==> config.mk <==
export PLATFORM = ihp-sg13g2
export DESIGN_NAME = uart_rx_fifo
export DESIGN_NICKNAME = d
export VERILOG_FILES = /design/src/rtl/uart_rx_fifo_pkg.sv /design/src/rtl/uart_rx_fifo_fifo.sv /design/src/rtl/uart_rx_fifo.sv
export SDC_FILE = /design/constraint.sdc
export NUM_CORES = 1
export LEC_CHECK = 0
export ABC_AREA = 0
export BUFFER_PORTS_ARGS = -buffer_cell sg13g2_buf_2
export CAP_MARGIN = 0
export CORE_ASPECT_RATIO = 1.25
export CORE_UTILIZATION = 50
export CTS_BUF_LIST = sg13g2_buf_16
export DETAILED_ROUTE_END_ITERATION = 12
export GPL_ROUTABILITY_DRIVEN = 0
export GPL_TIMING_DRIVEN = 0
export PLACE_DENSITY = 0.81
export SLEW_MARGIN = 20
export SYNTH_ARGS = -nofsm -noshare
export SYNTH_HDL_FRONTEND = slang
export SYNTH_SLANG_ARGS = --single-unit
==> constraint.sdc <==
create_clock -name clk -period 2.05 [get_ports clk]
set_input_delay 0.1025 -clock clk [delete_from_list [all_inputs] [get_ports clk]]
set_output_delay 0.1025 -clock clk [all_outputs]
set_load 0.05 [all_outputs]
==> src/rtl/uart_rx_fifo_pkg.sv <==
// Shared definitions for the UART receive path: FSM state encoding and bit-timing helpers.
// The transmitter imports the same package, so both sides agree on timing.
package uart_rx_fifo_pkg;

    localparam int unsigned DATA_BITS = 8;

    typedef enum logic [2:0] {
        ST_IDLE  = 3'd0,
        ST_START = 3'd1,
        ST_DATA  = 3'd2,
        ST_STOP  = 3'd3,
        ST_BREAK = 3'd4
    } rx_state_e;

    // Clocks per serial bit, truncated (434 for 50 MHz / 115200).
    function automatic int unsigned calc_bit_time(input int unsigned clock_freq,
                                                  input int unsigned baud_rate);
        return clock_freq / baud_rate;
    endfunction

    function automatic int unsigned calc_half(input int unsigned bit_time);
        return bit_time / 2;
    endfunction

endpackage

==> src/rtl/uart_rx_fifo_fifo.sv <==
// First-word fall-through FIFO holding received bytes; the head entry is shown
// combinationally, and a push into a full FIFO is dropped with a one-cycle overrun pulse.
module rx_fifo #(
    parameter int unsigned WIDTH = 8,
    parameter int unsigned DEPTH = 8
) (
    input  logic                     clk,
    input  logic                     rst,
    input  logic                     push,
    input  logic [WIDTH-1:0]         push_data,
    input  logic                     pop_req,
    output logic [WIDTH-1:0]         head,
    output logic                     valid,
    output logic [$clog2(DEPTH):0]   count,
    output logic                     overrun
);

    localparam int unsigned AW = $clog2(DEPTH);
    localparam int unsigned CW = AW + 1;

    logic [WIDTH-1:0] mem_q [DEPTH];
    logic [AW-1:0]    wr_ptr_q, wr_ptr_d;
    logic [AW-1:0]    rd_ptr_q, rd_ptr_d;
    logic [CW-1:0]    count_q, count_d;
    logic             overrun_q, overrun_d;
    logic             full, empty, do_push, do_pop;

    always_comb begin
        full      = (count_q == CW'(DEPTH));
        empty     = (count_q == '0);
        do_pop    = pop_req && !empty;
        // A pop in the same cycle frees the slot, so a full FIFO can still accept the byte.
        do_push   = push && (!full || do_pop);
        overrun_d = push && full && !do_pop;
        wr_ptr_d  = wr_ptr_q + AW'(do_push);
        rd_ptr_d  = rd_ptr_q + AW'(do_pop);
        count_d   = count_q + CW'(do_push) - CW'(do_pop);
    end

    always_ff @(posedge clk) begin
        if (rst) begin
            wr_ptr_q  <= '0;
            rd_ptr_q  <= '0;
            count_q   <= '0;
            overrun_q <= 1'b0;
        end else begin
            wr_ptr_q  <= wr_ptr_d;
            rd_ptr_q  <= rd_ptr_d;
            count_q   <= count_d;
            overrun_q <= overrun_d;
        end
    end

    // NOTE: storage is deliberately not reset; entries are only visible once counted, so reset costs logic for nothing.
    always_ff @(posedge clk) begin
        if (do_push) begin
            mem_q[wr_ptr_q] <= push_data;
        end
    end

    assign head    = empty ? '0 : mem_q[rd_ptr_q];
    assign valid   = !empty;
    assign count   = count_q;
    assign overrun = overrun_q;

endmodule

==> src/rtl/uart_rx_fifo.sv <==
// UART receiver: 2-flop synchronizer, mid-bit sampling FSM with glitch rejection and
// break handling, feeding received bytes into an rx_fifo.
module uart_rx_fifo
    import uart_rx_fifo_pkg::*;
#(
    parameter int unsigned CLOCK_FREQ = 50_000_000,
    parameter int unsigned BAUD_RATE  = 115_200,
    parameter int unsigned DEPTH      = 8
) (
    input  logic                     clk,
    input  logic                     rst,
    input  logic                     serial_in,
    output logic [7:0]               data_out,
    output logic                     data_out_valid,
    input  logic                     data_out_ready,
    output logic [$clog2(DEPTH):0]   count,
    output logic                     overrun,
    output logic                     framing_error
);

    localparam int unsigned BIT_TIME = calc_bit_time(CLOCK_FREQ, BAUD_RATE);
    localparam int unsigned HALF     = calc_half(BIT_TIME);
    localparam int unsigned TW       = (BIT_TIME > 2) ? $clog2(BIT_TIME) : 1;
    localparam logic [TW-1:0] BIT_LAST  = TW'(BIT_TIME - 1);
    localparam logic [TW-1:0] HALF_LAST = TW'(HALF - 1);
    localparam logic [2:0]    IDX_LAST  = 3'(DATA_BITS - 1);

    logic [1:0]           sync_q, sync_d;
    rx_state_e            state_q, state_d;
    logic [TW-1:0]        timer_q, timer_d;
    logic [2:0]           bit_idx_q, bit_idx_d;
    logic [DATA_BITS-1:0] shift_q, shift_d;
    logic                 framing_error_q, framing_error_d;
    logic                 push;
    logic                 rx;

    assign rx     = sync_q[1];
    assign sync_d = {sync_q[0], serial_in};

    // NOTE: every signal assigned here gets a default first, so no path can infer a latch.
    always_comb begin
        state_d         = state_q;
        timer_d         = timer_q;
        bit_idx_d       = bit_idx_q;
        shift_d         = shift_q;
        framing_error_d = 1'b0;
        push            = 1'b0;

        unique case (state_q)
            ST_IDLE: begin
                timer_d   = '0;
                bit_idx_d = '0;
                if (!rx) state_d = ST_START;
            end
            ST_START: begin
                // Re-check mid start bit so a short low glitch is ignored.
                if (timer_q == HALF_LAST) begin
                    timer_d = '0;
                    state_d = rx ? ST_IDLE : ST_DATA;
                end else begin
                    timer_d = timer_q + TW'(1);
                end
            end
            ST_DATA: begin
                if (timer_q == BIT_LAST) begin
                    timer_d = '0;
                    shift_d = {rx, shift_q[DATA_BITS-1:1]};
                    if (bit_idx_q == IDX_LAST) begin
                        state_d = ST_STOP;
                    end else begin
                        bit_idx_d = bit_idx_q + 3'd1;
                    end
                end else begin
                    timer_d = timer_q + TW'(1);
                end
            end
            ST_STOP: begin
                if (timer_q == BIT_LAST) begin
                    timer_d = '0;
                    if (rx) begin
                        push    = 1'b1;
                        state_d = ST_IDLE;
                    end else begin
                        framing_error_d = 1'b1;
                        state_d         = ST_BREAK;
                    end
                end else begin
                    timer_d = timer_q + TW'(1);
                end
            end
            ST_BREAK: begin
                timer_d = '0;
                if (rx) state_d = ST_IDLE;
            end
            default: begin
                state_d = ST_IDLE;
                timer_d = '0;
            end
        endcase
    end

    // NOTE: state registers use non-blocking assignments so every flop samples pre-edge values.
    always_ff @(posedge clk) begin
        if (rst) begin
            sync_q          <= 2'b11;
            state_q         <= ST_IDLE;
            timer_q         <= '0;
            bit_idx_q       <= '0;
            shift_q         <= '0;
            framing_error_q <= 1'b0;
        end else begin
            sync_q          <= sync_d;
            state_q         <= state_d;
            timer_q         <= timer_d;
            bit_idx_q       <= bit_idx_d;
            shift_q         <= shift_d;
            framing_error_q <= framing_error_d;
        end
    end

    rx_fifo #(
        .WIDTH (DATA_BITS),
        .DEPTH (DEPTH)
    ) u_fifo (
        .clk       (clk),
        .rst       (rst),
        .push      (push),
        .push_data (shift_q),
        .pop_req   (data_out_ready),
        .head      (data_out),
        .valid     (data_out_valid),
        .count     (count),
        .overrun   (overrun)
    );

    assign framing_error = framing_error_q;

endmodule

# Word-level counts from Yosys, hierarchy flattened
# Memories as Yosys holds them, arrays and structs flattened. A register that Yosys moved wholly into a read port is not among the register bits.
# Index checks and enable logic that the tools add are counted.
# W data, S select, Z words.
[totals]
word_cells = 73
register_bits = 37
mem_bits_rw = 64
memories = 1
output_inout_bits = 15
inputBits = 4
[classes]
n_addsub = 6
eq_ne = 15
bitwise_logic = 2
reduce_logical = 16
n_mux = 23
[mem_list]
columns = ["memory", "words", "width", "read_ports", "rd_ports_with_merged_regs", "write_ports", "line", "text"]
rows = [
  ["u_fifo.mem_q", 8, 8, 1, 1, 1, "uart_rx_fifo_fifo.sv:21", "logic [WIDTH-1:0] mem_q [DEPTH];"],
]
[op_table]
columns = ["operator", "count"]
rows = [
  ["$mux W3", 10],
  ["$mux W9", 2],
  ["$pmux W9 S2", 1],
  ["$pmux W3 S5", 1],
  ["$ne A2 B2 Y1 const B", 7],
  ["$add A9 B1 Y9 const B", 1],
  ["$eq A9 B8 Y1 const B", 1],
  ["$eq A9 B9 Y1 const B", 1],
  ["$mux W8", 1],
  ["$add A3 B1 Y3", 2],
  ["$eq A3 B2 Y1 const B", 2],
  ["$eq A3 B3 Y1 const B", 2],
  ["$mux W1", 6],
  ["$pmux W3 S2", 1],
  ["$reduce_and A6 Y1", 1],
  ["$add A4 B1 Y4", 1],
  ["$eq A4 B4 Y1 const B", 1],
  ["$logic_and A1 B1 Y1", 4],
  ["$logic_not A4 Y1", 1],
  ["$sub A4 B1 Y4", 1],
  ["$add A3 B1 Y3 const B", 1],
  ["$eq A3 B1 Y1 const B", 1],
  ["$logic_not A1 Y1", 3],
  ["$logic_not A3 Y1", 1],
  ["8 further kinds", 9],
]

# Depth between registers and ports, before layout
# Gate-level depths: netlist (run 1).
[depth]
word_depth = 7
ltp_mapped = 8
mapped_depth_nobuf = 5

# Cells and area by module
# Synthesis (run 1) repeated with hierarchy kept, for this count alone.
[hier_totals]
hier_cells = 419
hier_area_um2 = 9042.9
[modules_own_cells]
columns = ["mod", "seq_area_each_um2", "cells_each", "area_each_um2", "n_inst"]
rows = [
  ["rx_fifo", 3674.2, 270, 6606.2, 1],
  ["uart_rx_fifo", 1273.7, 149, 2436.6, 1],
]

# Worst setup path after synthesis (run 1)
# Ideal clock, no wire load.
[synth_timing]
kind = "reg2out"
startpoint = "register, netlist name u_fifo.rd_ptr_q[2]"
endpoint = "output data_out[3]"
path_stages_with_launch = 6
slack_ps = 654
arrival_ps = 1293
n_path_buf = 2
path_cell_list = "dfrbpq_1 buf_1 buf_2 mux4_1 nand2b_1 a21oi_1"
[synth_lines]
columns = ["item", "line", "text"]
rows = [
  ["end, declared", "uart_rx_fifo.sv:13", "output logic [7:0] data_out,"],
]

==> results of run 1 <==
==> routing by layer <==
metal,up-vias,wire length (um)
Metal5,-,0
Metal1,1768,-
Metal4,0,452
Metal2,1505,8470
Metal3,63,5750
==> how the worst max path moves through the flow <==
stage,cells after the start,endpoint,from
3_5_place_dp,11,u_fifo.mem_q[3][2]$_DFFE_PP_,state_q[2]$_SDFFE_PP0P_
3_3_place_gp,7,u_fifo.mem_q[4][2]$_DFFE_PP_,timer_q[0]$_SDFF_PP0_
6_report,8,data_out[7],u_fifo.rd_ptr_q[0]$_SDFF_PP0_
2_1_floorplan,5,data_out[3],u_fifo.rd_ptr_q[2]$_SDFF_PP0_
5_1_grt,8,data_out[7],u_fifo.rd_ptr_q[0]$_SDFF_PP0_
4_1_cts,8,data_out[7],u_fifo.rd_ptr_q[0]$_SDFF_PP0_
==> cell type report <==
class / count / area share, %
flip-flops and latches: 101 / 46.0
multi-input cells: 265 / 32.9
clock buffers: 17 / 7.16
tie cells: 101 / 6.81
repair buffers: 42 / 3.15
plain buffers: 38 / 2.92
clock inverters: 11 / 0.556
inverters: 11 / 0.556
==> synth_stat cells (7+ instances only) <==
library cell,number
sg13g2_xor2_1,7
sg13g2_mux4_1,16
sg13g2_inv_1,11
sg13g2_nand2_1,38
sg13g2_buf_2,12
sg13g2_nor3_1,8
sg13g2_a21oi_1,27
sg13g2_xnor2_1,8
sg13g2_nand3_1,9
sg13g2_mux2_1,64
sg13g2_dfrbpq_1,101
sg13g2_nor2_1,19
sg13g2_nor2b_1,9
sg13g2_buf_1,25
sg13g2_nand2b_1,13
sg13g2_o21ai_1,8
==> power by group through the flow <==
stage                     registers, mW  clock network [mW]  logic, mW
final                              2.67                1.79     0.0476
after CTS                          2.67                1.82     0.0435
after detailed placement           2.69                   0     0.0431
after floorplan                    2.69                   0     0.0348
after global placement             2.69                   0     0.0407
after global routing               2.67                1.89     0.0547
==> critical path, stage by stage, from the launching register on <==
cell and delay, ns:
sg13g2_dfrbpq_1 0.17, sg13g2_buf_1 0.12, sg13g2_buf_1 0.28, sg13g2_buf_1 0.22
sg13g2_buf_1 0.28, sg13g2_mux4_1 0.17, sg13g2_nand2_1 0.07, sg13g2_a21oi_1 0.12
sg13g2_buf_2 0.18
==> per-stage QoR <==
stage                     setup WS, ns  util (%)  instances  instance area, um2  power [mW]
after floorplan                  0.654         -        516                9600        2.73
after global placement           0.482      55.8        533                9750        2.73
after detailed placement         0.154      56.8        558                9930        2.74
after CTS                       0.0931      61.6        586               10800        4.53
after global routing           0.00329      61.6        586               10800        4.62
final                            0.122      61.6        586               10800        4.51
==> flip-flops by register name, indices dropped and copies added (netlist names) <==
name	flops
framing_error	1
u_fifo.overrun	1
u_fifo.mem_q	64
shift_q	8
state_q	3
bit_idx_q	3
u_fifo.count	4
timer_q	9
u_fifo.wr_ptr_q	3
u_fifo.rd_ptr_q	3
sync_q	2
==> cells by family (layout without fill, tap and decap cells) <==
family	Yosys count	in the layout	synth area share, %
simple gates	131	131	13.4
flops	101	101	55.8
mux	80	80	20.0
buf+inv	49	119	4.21
compound gates	39	39	4.09
xor+xnor	15	15	2.45
other cells	1	101	0.0818
==> what timing repair did <==
action | CTS | global route
cloned | 0 | 0
endpoints found under the setup margin | 1 | 7
resized for setup | 1 | 1
==> results.sh, run 1 <==
export IMPL_grt_pass1_vias=3578
export IMPL_maxSlewViolCount=0
export IMPL_num_vias=3336
export IMPL_die_width_um=154
export IMPL_worstSetupEndpointType="output port"
export IMPL_grtUsageTotal_pct=7.51
export IMPL_number_of_instances_in_the_synthesized_netlist=416
export IMPL_timing_final_crit_period_ns=1.93
export IMPL_timing_fmax_ghz=0.519
export IMPL_detailedRoute_firstPassIterationCount=4
export IMPL_number_of_antenna_violations_at_the_first_check_in_global_routing=0
export IMPL_drive_above_1_share_pct=8.53
export IMPL_io_buffers=17
export IMPL_routedWlPerCell_um=25.0
export IMPL_hold_path_startpoint="serial_in"
export IMPL_report_final_setup_viol=0
export IMPL_finalSetupTns_ns=0
export IMPL_grt_util_metal4_pct=0.113
export IMPL_ys_seq_elements=101
export IMPL_worstMarginPinSlew_ns=0.399
export IMPL_total_number_of_h_tree_levels=4
export IMPL_arrival_ns=1.83
export IMPL_route_detailed_drc=0
export IMPL_initial_core_utilization_pct=50.8
export IMPL_final_min_period_over_clock_period_pct=94.0
export IMPL_most_frequent_cells_in_the_layout="101 x sg13g2_dfrbpq_1, 101 x sg13g2_tiehi, 64 x sg13g2_mux2_1"
export IMPL_cts_root_buf="sg13g2_buf_16"
export IMPL_seqCellArea_um2=4950
export IMPL_post_dp_hpwl_um=11100
export IMPL_well_tap_count=0
export IMPL_part_of_the_power_in_combinational_logic_pct=1.1
export IMPL_synth_cell_type_count=29
export IMPL_postCtsSetupBuffers=0
export IMPL_worstSkewPairLatency_ns=0.22
export IMPL_max_clock_path_buffers=2
export IMPL_rows=39
export IMPL_postRouteAntennaNets=0
export IMPL_pins_over_their_fanout_limit=1
export IMPL_layout_area_overhead_vs_synth_pct=21.4
export IMPL_grt_setup_unrepaired="no"
export IMPL_timing_max_cap_violations=0
export IMPL_global_route_usage_metal3_pct=10.5
export IMPL_synthFlopType="sg13g2_dfrbpq_1"
export IMPL_global_route_overflow_total=0
export IMPL_skew_ns=0.00545
export IMPL_fraction_of_power_consumed_by_the_clock_network_pct=39.7
export IMPL_path_clk_slew_ns=0.03
export IMPL_synthesis_area_um2=8870
export IMPL_yosysTopAreaCell="sg13g2_dfrbpq_1"
export IMPL_chipHeight_um=184
export IMPL_route_detailed_vias_per_inst=5.69
export IMPL_coreArea_um2=17500
export IMPL_worst_setup_path_type="register to output port"
export IMPL_use_metal2_pct=20.6
export IMPL_multi_input_comb_area_um2=3540
export IMPL_cts_buffers=17
export IMPL_outcome="finished with violations"
export IMPL_timing_final_hold_violations=0
export IMPL_netlist_top_cells_area="sg13g2_dfrbpq_1 56%, sg13g2_mux2_1 13%, sg13g2_mux4_1 6.9%, sg13g2_nand2_1 3.1%, sg13g2_a21oi_1 2.8%"
export IMPL_power_leakage_nw=488
export IMPL_cts_tree="built"
export IMPL_ff2ff_setup_slack_ns=0.22
export IMPL_holdWs_ns=0.0531
export IMPL_clkSinkCount=101
export IMPL_netSwitchingFraction_pct=13.7
export IMPL_yosysSeqAreaShare_pct=55.8
export IMPL_global_route_peak_usage_layer="Metal2"
export IMPL_min_path_cells=2
export IMPL_crit_required_ns=1.95
export IMPL_holdBufCountCts=0
export IMPL_rr_worst_depth=11
export IMPL_min_delay_path_class="primary input to register"
export IMPL_drt_iter0_drc=197
export IMPL_post_synth_cell_area_avg_um2=21.3
export IMPL_grt_pass1_wl_um=24000
export IMPL_final_net_count=581
export IMPL_n_antenna_cell=0
export IMPL_vdd_ir_drop_max_mv=6.47
export IMPL_dieArea_um2=28300
export IMPL_synth_warnings=1
export IMPL_internal_power_summed_over_all_cells_mw=3.89
export IMPL_whs_endpoint="sync_q[0]$_SDFF_PP1_"
export IMPL_ios=19
export IMPL_failed_checks="fanout limit"
export IMPL_r2r_end="u_fifo.mem_q[3][1]$_DFFE_PP_"
export IMPL_grt_max_degree=17
export IMPL_routed_wirelength_um=14700
export IMPL_seq_pwr_share_pct=59.2
export IMPL_worstPathMaxFanout=8
export IMPL_netlist_area_leader_share_pct=55.8
export IMPL_start_kind="register"
export IMPL_fill_cells=822
export IMPL_slew_headroom_pct=84.1
export IMPL_p_sw_mw=0.618
export IMPL_reg2reg_from="state_q[2]$_SDFFE_PP0P_"
export IMPL_power_density_nw_per_um2=419
Note: power is estimated with default switching activity, not from simulation.
==> run 2, diff against run 1 <==
--- a/config.mk
+++ b/config.mk
@@ -15,7 +15,7 @@
 export GPL_ROUTABILITY_DRIVEN = 0
 export GPL_TIMING_DRIVEN = 0
 export PLACE_DENSITY = 0.81
-export SLEW_MARGIN = 20
 export SYNTH_ARGS = -nofsm -noshare
 export SYNTH_HDL_FRONTEND = slang
+export SYNTH_HIERARCHICAL = 1
 export SYNTH_SLANG_ARGS = --single-unit
==> run 2 against run 1 <==
The flow still finishes with violations (fanout limit). Count of clock-buffer cells in the layout did not move. Clock power about the same. Synthesized cell count grew 0.72%. Utilization up 0.19 points. Flip-flop and latch count did not move. Critical path type unchanged. Largest cell class unchanged.
==> results.sh, run 2 <==
export IMPL_outcome="finished with violations"
export IMPL_failed_checks="fanout limit"
export IMPL_worst_setup_ep="data_out[0]"
export IMPL_seqCellArea_um2=4950
export IMPL_holdBufCountCts=0
export IMPL_initial_core_utilization_pct=51.1
export IMPL_largest_register="u_fifo/mem_q"
export IMPL_n_antenna_cell=0
export IMPL_largest_register_ff_count=64
export IMPL_grt_setup_unrepaired="no"
export IMPL_coreArea_um2=17700
export IMPL_fill_cells=870
export IMPL_synthTopCellsByCount="101 x sg13g2_dfrbpq_1, 67 x sg13g2_mux2_1, 31 x sg13g2_nand2_1, 28 x sg13g2_nor2_1, 25 x sg13g2_a21oi_1"
export IMPL_cts_buffers=17
export IMPL_num_vias=3542
export IMPL_final_net_count=583
export IMPL_layout_area_overhead_vs_synth_pct=20.9
export IMPL_report_final_setup_viol=0
export IMPL_dieArea_um2=28800
export IMPL_timing_final_crit_period_ns=1.87
export IMPL_critPathSlowestCell="sg13g2_buf_1"
export IMPL_detailedRoute_firstPassIterationCount=4
export IMPL_reg2reg_from="timer_q[6]$_SDFF_PP0_"
export IMPL_timing_max_cap_violations=0
export IMPL_well_tap_count=0
export IMPL_routed_wirelength_um=14900
export IMPL_worstPathMaxFanout=8
export IMPL_yosysSeqAreaShare_pct=54.7
export IMPL_grtUsageTotal_pct=7.44
export IMPL_yosysTopAreaCell="sg13g2_dfrbpq_1"
export IMPL_crit_required_ns=1.95
export IMPL_hold_path_startpoint="serial_in"
export IMPL_timing_final_hold_violations=0
export IMPL_grt_max_degree=17
export IMPL_skew_ns=0.0151
export IMPL_path_clk_slew_ns=0.03
export IMPL_cpPeakStageDelay_ns=0.37
export IMPL_total_number_of_h_tree_levels=4
export IMPL_worstSetupEndpointType="output port"
export IMPL_drive_above_1_share_pct=10.9
export IMPL_post_synth_and_or_nand_nor_area_fraction_pct=15.0
export IMPL_ys_seq_elements=101
export IMPL_rows=39
export IMPL_route_detailed_vias_per_inst=6.02
export IMPL_min_path_cells=2
export IMPL_grt_pass1_wl_um=23900
export IMPL_routedWlPerCell_um=25.3
export IMPL_maxSlewViolCount=0
export IMPL_crit_chain="buf_2 -> buf_4 -> buf_1 -> mux4_1 -> nand2_1 -> a21oi_1 -> buf_2"
export IMPL_io_buffers=18
export IMPL_global_route_overflow_total=0
export IMPL_most_frequent_cells_in_the_layout="101 x sg13g2_dfrbpq_1, 101 x sg13g2_tiehi, 67 x sg13g2_mux2_1"
export IMPL_synthXorXnorAreaFrac_pct=1.77
export IMPL_chipHeight_um=185
export IMPL_cts_root_buf="sg13g2_buf_16"
export IMPL_start_kind="register"
export IMPL_ios=19
export IMPL_synth_mux_area_fraction_pct=20.2
export IMPL_netlist_area_leader_share_pct=54.7
export IMPL_number_of_antenna_violations_at_the_first_check_in_global_routing=0
export IMPL_clkSinkCount=101
export IMPL_arrival_ns=1.77
export IMPL_worst_path_most_repeated_cell="sg13g2_buf_2"
export IMPL_critical_path_origin="u_fifo/rd_ptr_q[2]$_SDFF_PP0_"
export IMPL_timing_fmax_ghz=0.535
export IMPL_synthMostInstantiatedCell="sg13g2_dfrbpq_1"
export IMPL_post_dp_hpwl_um=11300
export IMPL_multi_input_comb_area_um2=3680
export IMPL_netlist_top_cells_area="sg13g2_dfrbpq_1 55%, sg13g2_mux2_1 13%, sg13g2_mux4_1 6.7%, sg13g2_a21oi_1 2.5%, sg13g2_nand2_1 2.5%"
export IMPL_pins_over_their_fanout_limit=1
export IMPL_synth_warnings=4
export IMPL_power_leakage_nw=487
export IMPL_vdd_ir_drop_max_mv=4.46
export IMPL_grt_pass1_vias=3576
export IMPL_postRouteAntennaNets=0
export IMPL_final_min_period_over_clock_period_pct=91.1
export IMPL_cts_tree="built"
export IMPL_synthFlopType="sg13g2_dfrbpq_1"
export IMPL_die_width_um=155
export IMPL_worstSkewPairLatency_ns=0.22
export IMPL_power_density_nw_per_um2=413
export IMPL_post_synth_cell_area_avg_um2=21.6
export IMPL_area_fraction_in_compound_gates_after_synthesis_pct=3.75
export IMPL_slew_headroom_pct=82.1
export IMPL_combinational_family_with_the_most_area_after_synthesis="multiplexers"
export IMPL_synthesis_area_um2=9040
export IMPL_largestRegisters="u_fifo/mem_q x64, timer_q x9, shift_q x8"
export IMPL_min_delay_path_class="primary input to register"
export IMPL_ff2ff_setup_slack_ns=0.20
export IMPL_worst_setup_path_type="register to output port"
export IMPL_holdWs_ns=0.0570
export IMPL_worstMarginPinSlew_ns=0.448
export IMPL_number_of_instances_in_the_synthesized_netlist=419
export IMPL_route_detailed_drc=0
export IMPL_max_clock_path_buffers=2
export IMPL_r2r_end="u_fifo/mem_q[0][2]$_DFFE_PP_"
export IMPL_drt_iter0_drc=239
export IMPL_rr_worst_depth=10
export IMPL_finalSetupTns_ns=0
export IMPL_synth_cell_type_count=38
[run 2: cell types whose count changed after synthesis, moves of 4 or more]
cell            before  now
sg13g2_buf_2        12    8
sg13g2_buf_1        25    9
sg13g2_inv_1        11   15
sg13g2_nor2b_1       9    3
sg13g2_nand2_1      38   31
sg13g2_nand4_1       3   13
sg13g2_buf_4         0    7
sg13g2_nor2_1       19   28
sg13g2_and3_1        6    2
sg13g2_and4_1        6    2
[run 2: how the worst min path moves through the flow]
stage	end	slack (ns)
6_report	sync_q[0]$_SDFF_PP1_	0.06
5_1_grt	sync_q[0]$_SDFF_PP1_	0.06
2_1_floorplan	sync_q[0]$_SDFF_PP1_	0.21
3_5_place_dp	sync_q[0]$_SDFF_PP1_	0.27
3_3_place_gp	sync_q[0]$_SDFF_PP1_	0.27
4_1_cts	sync_q[0]$_SDFF_PP1_	0.04
[run 2: final cells by class]
class | instances | area share (%)
clock buffers | 17 | 7.05
clock inverters | 11 | 0.548
flip-flops and latches | 101 | 45.3
multi-input cells | 274 | 33.7
inverters | 16 | 0.813
tie cells | 101 | 6.71
repair buffers | 42 | 3.09
plain buffers | 26 | 2.84
[run 2: layer usage]
metal / GRT usage [%] / up-vias / wire length (um)
Metal2: 20.6 / 1621 / 8320
Metal4: 0.0793 / 0 / 632
Metal1: - / 1821 / -
Metal5: 0 / - / 0
Metal3: 10.3 / 100 / 5900
[run 2: stage by stage]
| stage | util (%) | std cells | total power [mW] | worst slack [ns] | instance area [um2] |
|---|---|---|---|---|---|
| 5_1_grt | 61.8 | 588 | 4.62 | 0.0113 | 10900 |
| 4_1_cts | 61.7 | 586 | 4.54 | 0.0921 | 10900 |
| 6_report | 61.8 | 588 | 4.52 | 0.182 | 10900 |
| 3_3_place_gp | 56.1 | 536 | 2.74 | 0.275 | 9920 |
| 3_5_place_dp | 57.0 | 558 | 2.74 | 0.101 | 10100 |
| 2_1_floorplan | - | 518 | 2.73 | 0.585 | 9760 |
[run 2: critical path, delay by kind of cell, from the launching register on]
family	cells	cell delay [ns]
buffers and inverters	4	0.90
muxes	1	0.34
AOI/OAI and AO/OA	1	0.07
DFF	1	0.17
and+or+nand+nor	1	0.06
[run 2: cell families (layout without fill, tap and decap cells)]
| family | after synthesis | after routing |
|---|---|---|
| other | 2 | 101 |
| buffers and inverters | 42 | 112 |
| flip-flops | 101 | 101 |
| multiplexers | 83 | 83 |
| AO/OA/AOI/OAI | 36 | 36 |
| XOR/XNOR | 11 | 11 |
| AND/OR/NAND/NOR | 144 | 144 |
[run 2: power breakdown]
group | switching, mW | internal, mW | total [mW]
Clock | 0.583 | 1.21 | 1.79
Combinational | 0.0413 | 0.0108 | 0.0522
Sequential | 0.00227 | 2.67 | 2.67
Total | 0.626 | 3.89 | 4.52
[run 2: repair_timing]
action                     4_1_cts  5_1_grt
setup endpoints to repair        0       33
setup buffers                    0        2
gates resized for setup          0        1
==> run 3, diff against run 2 <==
--- a/config.mk
+++ b/config.mk
@@ -15,6 +15,7 @@
 export GPL_ROUTABILITY_DRIVEN = 0
 export GPL_TIMING_DRIVEN = 0
 export PLACE_DENSITY = 0.81
+export SETUP_SLACK_MARGIN = 0.4
 export SYNTH_ARGS = -nofsm -noshare
 export SYNTH_HDL_FRONTEND = slang
 export SYNTH_HIERARCHICAL = 1
==> run 3 against run 2 <==
The run still ends with fanout limit unresolved. Largest power group unchanged. Critical endpoint is now u_fifo/mem_q[0][2]$_DFFE_PP_. Global-route usage up 0.090 points. Routed wire length up 2.5%. Power about the same. Flip-flop and latch count unchanged. Combinational power up 3%. Sequential power about the same. Cell area up 1.5%.
==> results.sh, run 3 (same netlist as run 2, synthesis figures left out) <==
export IMPL_power_leakage_nw=482
export IMPL_global_route_peak_usage_layer="Metal2"
export IMPL_grt_pass1_wl_um=24200
export IMPL_holdWs_ns=0.0569
export IMPL_crit_required_ns=2.14
export IMPL_well_tap_count=0
export IMPL_failed_checks="fanout limit"
export IMPL_dieArea_um2=28800
export IMPL_detailedRoute_firstPassIterationCount=4
export IMPL_global_route_usage_metal3_pct=10.3
export IMPL_slew_headroom_pct=90.0
export IMPL_die_width_um=155
export IMPL_timing_final_crit_period_ns=1.52
export IMPL_grt_max_degree=17
export IMPL_routed_wirelength_um=15200
export IMPL_fin_cells=597
export IMPL_initial_core_utilization_pct=51.1
export IMPL_cts_buffers=17
export IMPL_grt_pass1_vias=3584
export IMPL_cts_tree="built"
export IMPL_chipHeight_um=185
export IMPL_placed_area_um2=10100
export IMPL_largestRegisters="u_fifo/mem_q x64, timer_q x9, shift_q x8"
export IMPL_largest_register_ff_count=64
export IMPL_timing_final_hold_violations=0
export IMPL_p_sw_mw=0.623
export IMPL_number_of_antenna_violations_at_the_first_check_in_global_routing=0
export IMPL_post_dp_hpwl_um=11300
export IMPL_wl_metal4_um=709
export IMPL_holdBufCountCts=0
export IMPL_path_clk_slew_ns=0.03
export IMPL_grtUsageTotal_pct=7.53
export IMPL_seqCellArea_um2=4960
export IMPL_ios=19
export IMPL_max_clock_path_buffers=2
export IMPL_worstMarginPinSlew_ns=0.252
export IMPL_arrival_ns=1.61
export IMPL_pins_over_their_fanout_limit=1
export IMPL_worstSkewPairLatency_ns=0.22
export IMPL_final_net_count=592
export IMPL_start_kind="register"
export IMPL_fraction_of_power_consumed_by_the_clock_network_pct=39.6
export IMPL_worstPathMaxFanout=8
export IMPL_seq_pwr_share_pct=59.2
export IMPL_route_detailed_drc=0
export IMPL_maxSlewViolCount=0
export IMPL_final_min_period_over_clock_period_pct=74.0
export IMPL_clkSinkCount=101
export IMPL_worst_setup_path_type="register to register"
export IMPL_vdd_ir_drop_max_mv=5.74
export IMPL_cts_root_buf="sg13g2_buf_16"
export IMPL_route_detailed_vias_per_inst=6.01
export IMPL_netSwitchingFraction_pct=13.8
export IMPL_most_frequent_cells_in_the_layout="101 x sg13g2_tiehi, 97 x sg13g2_dfrbpq_1, 67 x sg13g2_mux2_1"
export IMPL_power_density_nw_per_um2=407
export IMPL_report_final_setup_viol=0
export IMPL_timing_max_cap_violations=0
export IMPL_drt_iter0_drc=205
export IMPL_worstSetupEndpointType="register"
export IMPL_routedWlPerCell_um=25.5
export IMPL_multi_input_comb_area_um2=3690
export IMPL_rows=39
export IMPL_timing_fmax_ghz=0.659
export IMPL_skew_ns=0.0123
export IMPL_coreArea_um2=17700
export IMPL_postRouteAntennaNets=0
export IMPL_layout_area_overhead_vs_synth_pct=22.7
export IMPL_drive_above_1_share_pct=13.4
export IMPL_global_route_overflow_total=0
export IMPL_final_common_cell="sg13g2_tiehi"
export IMPL_outcome="finished with violations"
export IMPL_route_layer_metal2_wl_um=8570
export IMPL_part_of_the_power_in_combinational_logic_pct=1.2
export IMPL_grt_util_metal4_pct=0.0793
export IMPL_num_vias=3588
export IMPL_finalSetupTns_ns=0
export IMPL_fill_cells=851
export IMPL_n_antenna_cell=0
export IMPL_grt_setup_unrepaired="yes"
export IMPL_use_metal2_pct=21.0
export IMPL_place_inst=558
export IMPL_io_buffers=18
export IMPL_min_delay_path_class="primary input to register"
export IMPL_postLayoutCellArea_um2=11100
export IMPL_wl_metal3_um=5930
export IMPL_largest_register="u_fifo/mem_q"
export IMPL_total_number_of_h_tree_levels=4
export IMPL_internal_power_summed_over_all_cells_mw=3.89
export IMPL_final_core_utilization_pct=62.7
## run 3: cell count changes in the layout (fill, tap and decap cells not counted), moves of 2 or more
cell	delta
sg13g2_dfrbpq_2	+4
sg13g2_buf_8	+2
sg13g2_dfrbpq_1	-4
sg13g2_buf_2	+2
sg13g2_buf_4	+6
## run 3: final timing paths
kind,from,to,slack [ns],depth (start not counted)
hold reg to reg,sync_q[0]$_SDFF_PP1_,sync_q[1]$_SDFF_PP1_,0.28,1
hold / removal,serial_in,sync_q[0]$_SDFF_PP1_,0.06,2
setup reg to reg,timer_q[6]$_SDFF_PP0_,u_fifo/mem_q[0][2]$_DFFE_PP_,0.53,10
setup / recovery,timer_q[6]$_SDFF_PP0_,u_fifo/mem_q[0][2]$_DFFE_PP_,0.53,10
## run 3: critical path: stages (launching register included)
cell and delay [ns]:
sg13g2_dfrbpq_2 0.19, sg13g2_nand2b_2 0.12, sg13g2_nor4_2 0.13, sg13g2_nand4_1 0.18, sg13g2_nor2_2 0.10, sg13g2_buf_2 0.10, sg13g2_buf_8 0.08, sg13g2_buf_8 0.07
sg13g2_nand4_1 0.12, sg13g2_buf_4 0.15, sg13g2_mux2_1 0.15
## run 3: metrics by stage
stage          total power [mW]  setup WS [ns]
2_1_floorplan              2.73          0.585
3_3_place_gp               2.74          0.275
3_5_place_dp               2.74          0.101
4_1_cts                    4.54          0.397
5_1_grt                    4.62          0.372
6_report                   4.52          0.533
## run 3: cell type report
| class | instances | area share, % |
|---|---|---|
| inverter | 16 | 0.801 |
| timing repair buffer | 51 | 4.02 |
| clock buffer | 17 | 6.95 |
| multi-input combinational | 274 | 33.3 |
| tie | 101 | 6.61 |
| buffer | 26 | 3.12 |
| sequential | 101 | 44.7 |
| clock inverter | 11 | 0.540 |
## run 3: routing by layer
layer   vias to the layer above  part of all wire, %
Metal1                     1840                    -
Metal2                     1627                   56
Metal3                      121                   39
Metal4                        0                  4.7
Metal5                        -                    0
## run 3: power by group through the flow
stage               clock, mW  sequential, mW  combinational [mW]
global route             1.89            2.67              0.0620
CTS                      1.82            2.67              0.0481
finish                   1.79            2.67              0.0536
global placement            0            2.69              0.0453
floorplan                   0            2.69              0.0370
detailed placement          0            2.69              0.0481
## run 3: repair_timing
| item | CTS | global route |
|---|---|---|
| setup endpoints to repair | 62 | 73 |
| setup buffers | 3 | 8 |
| gates resized for setup | 7 | 19 |
| pin swaps | 2 | 4 |
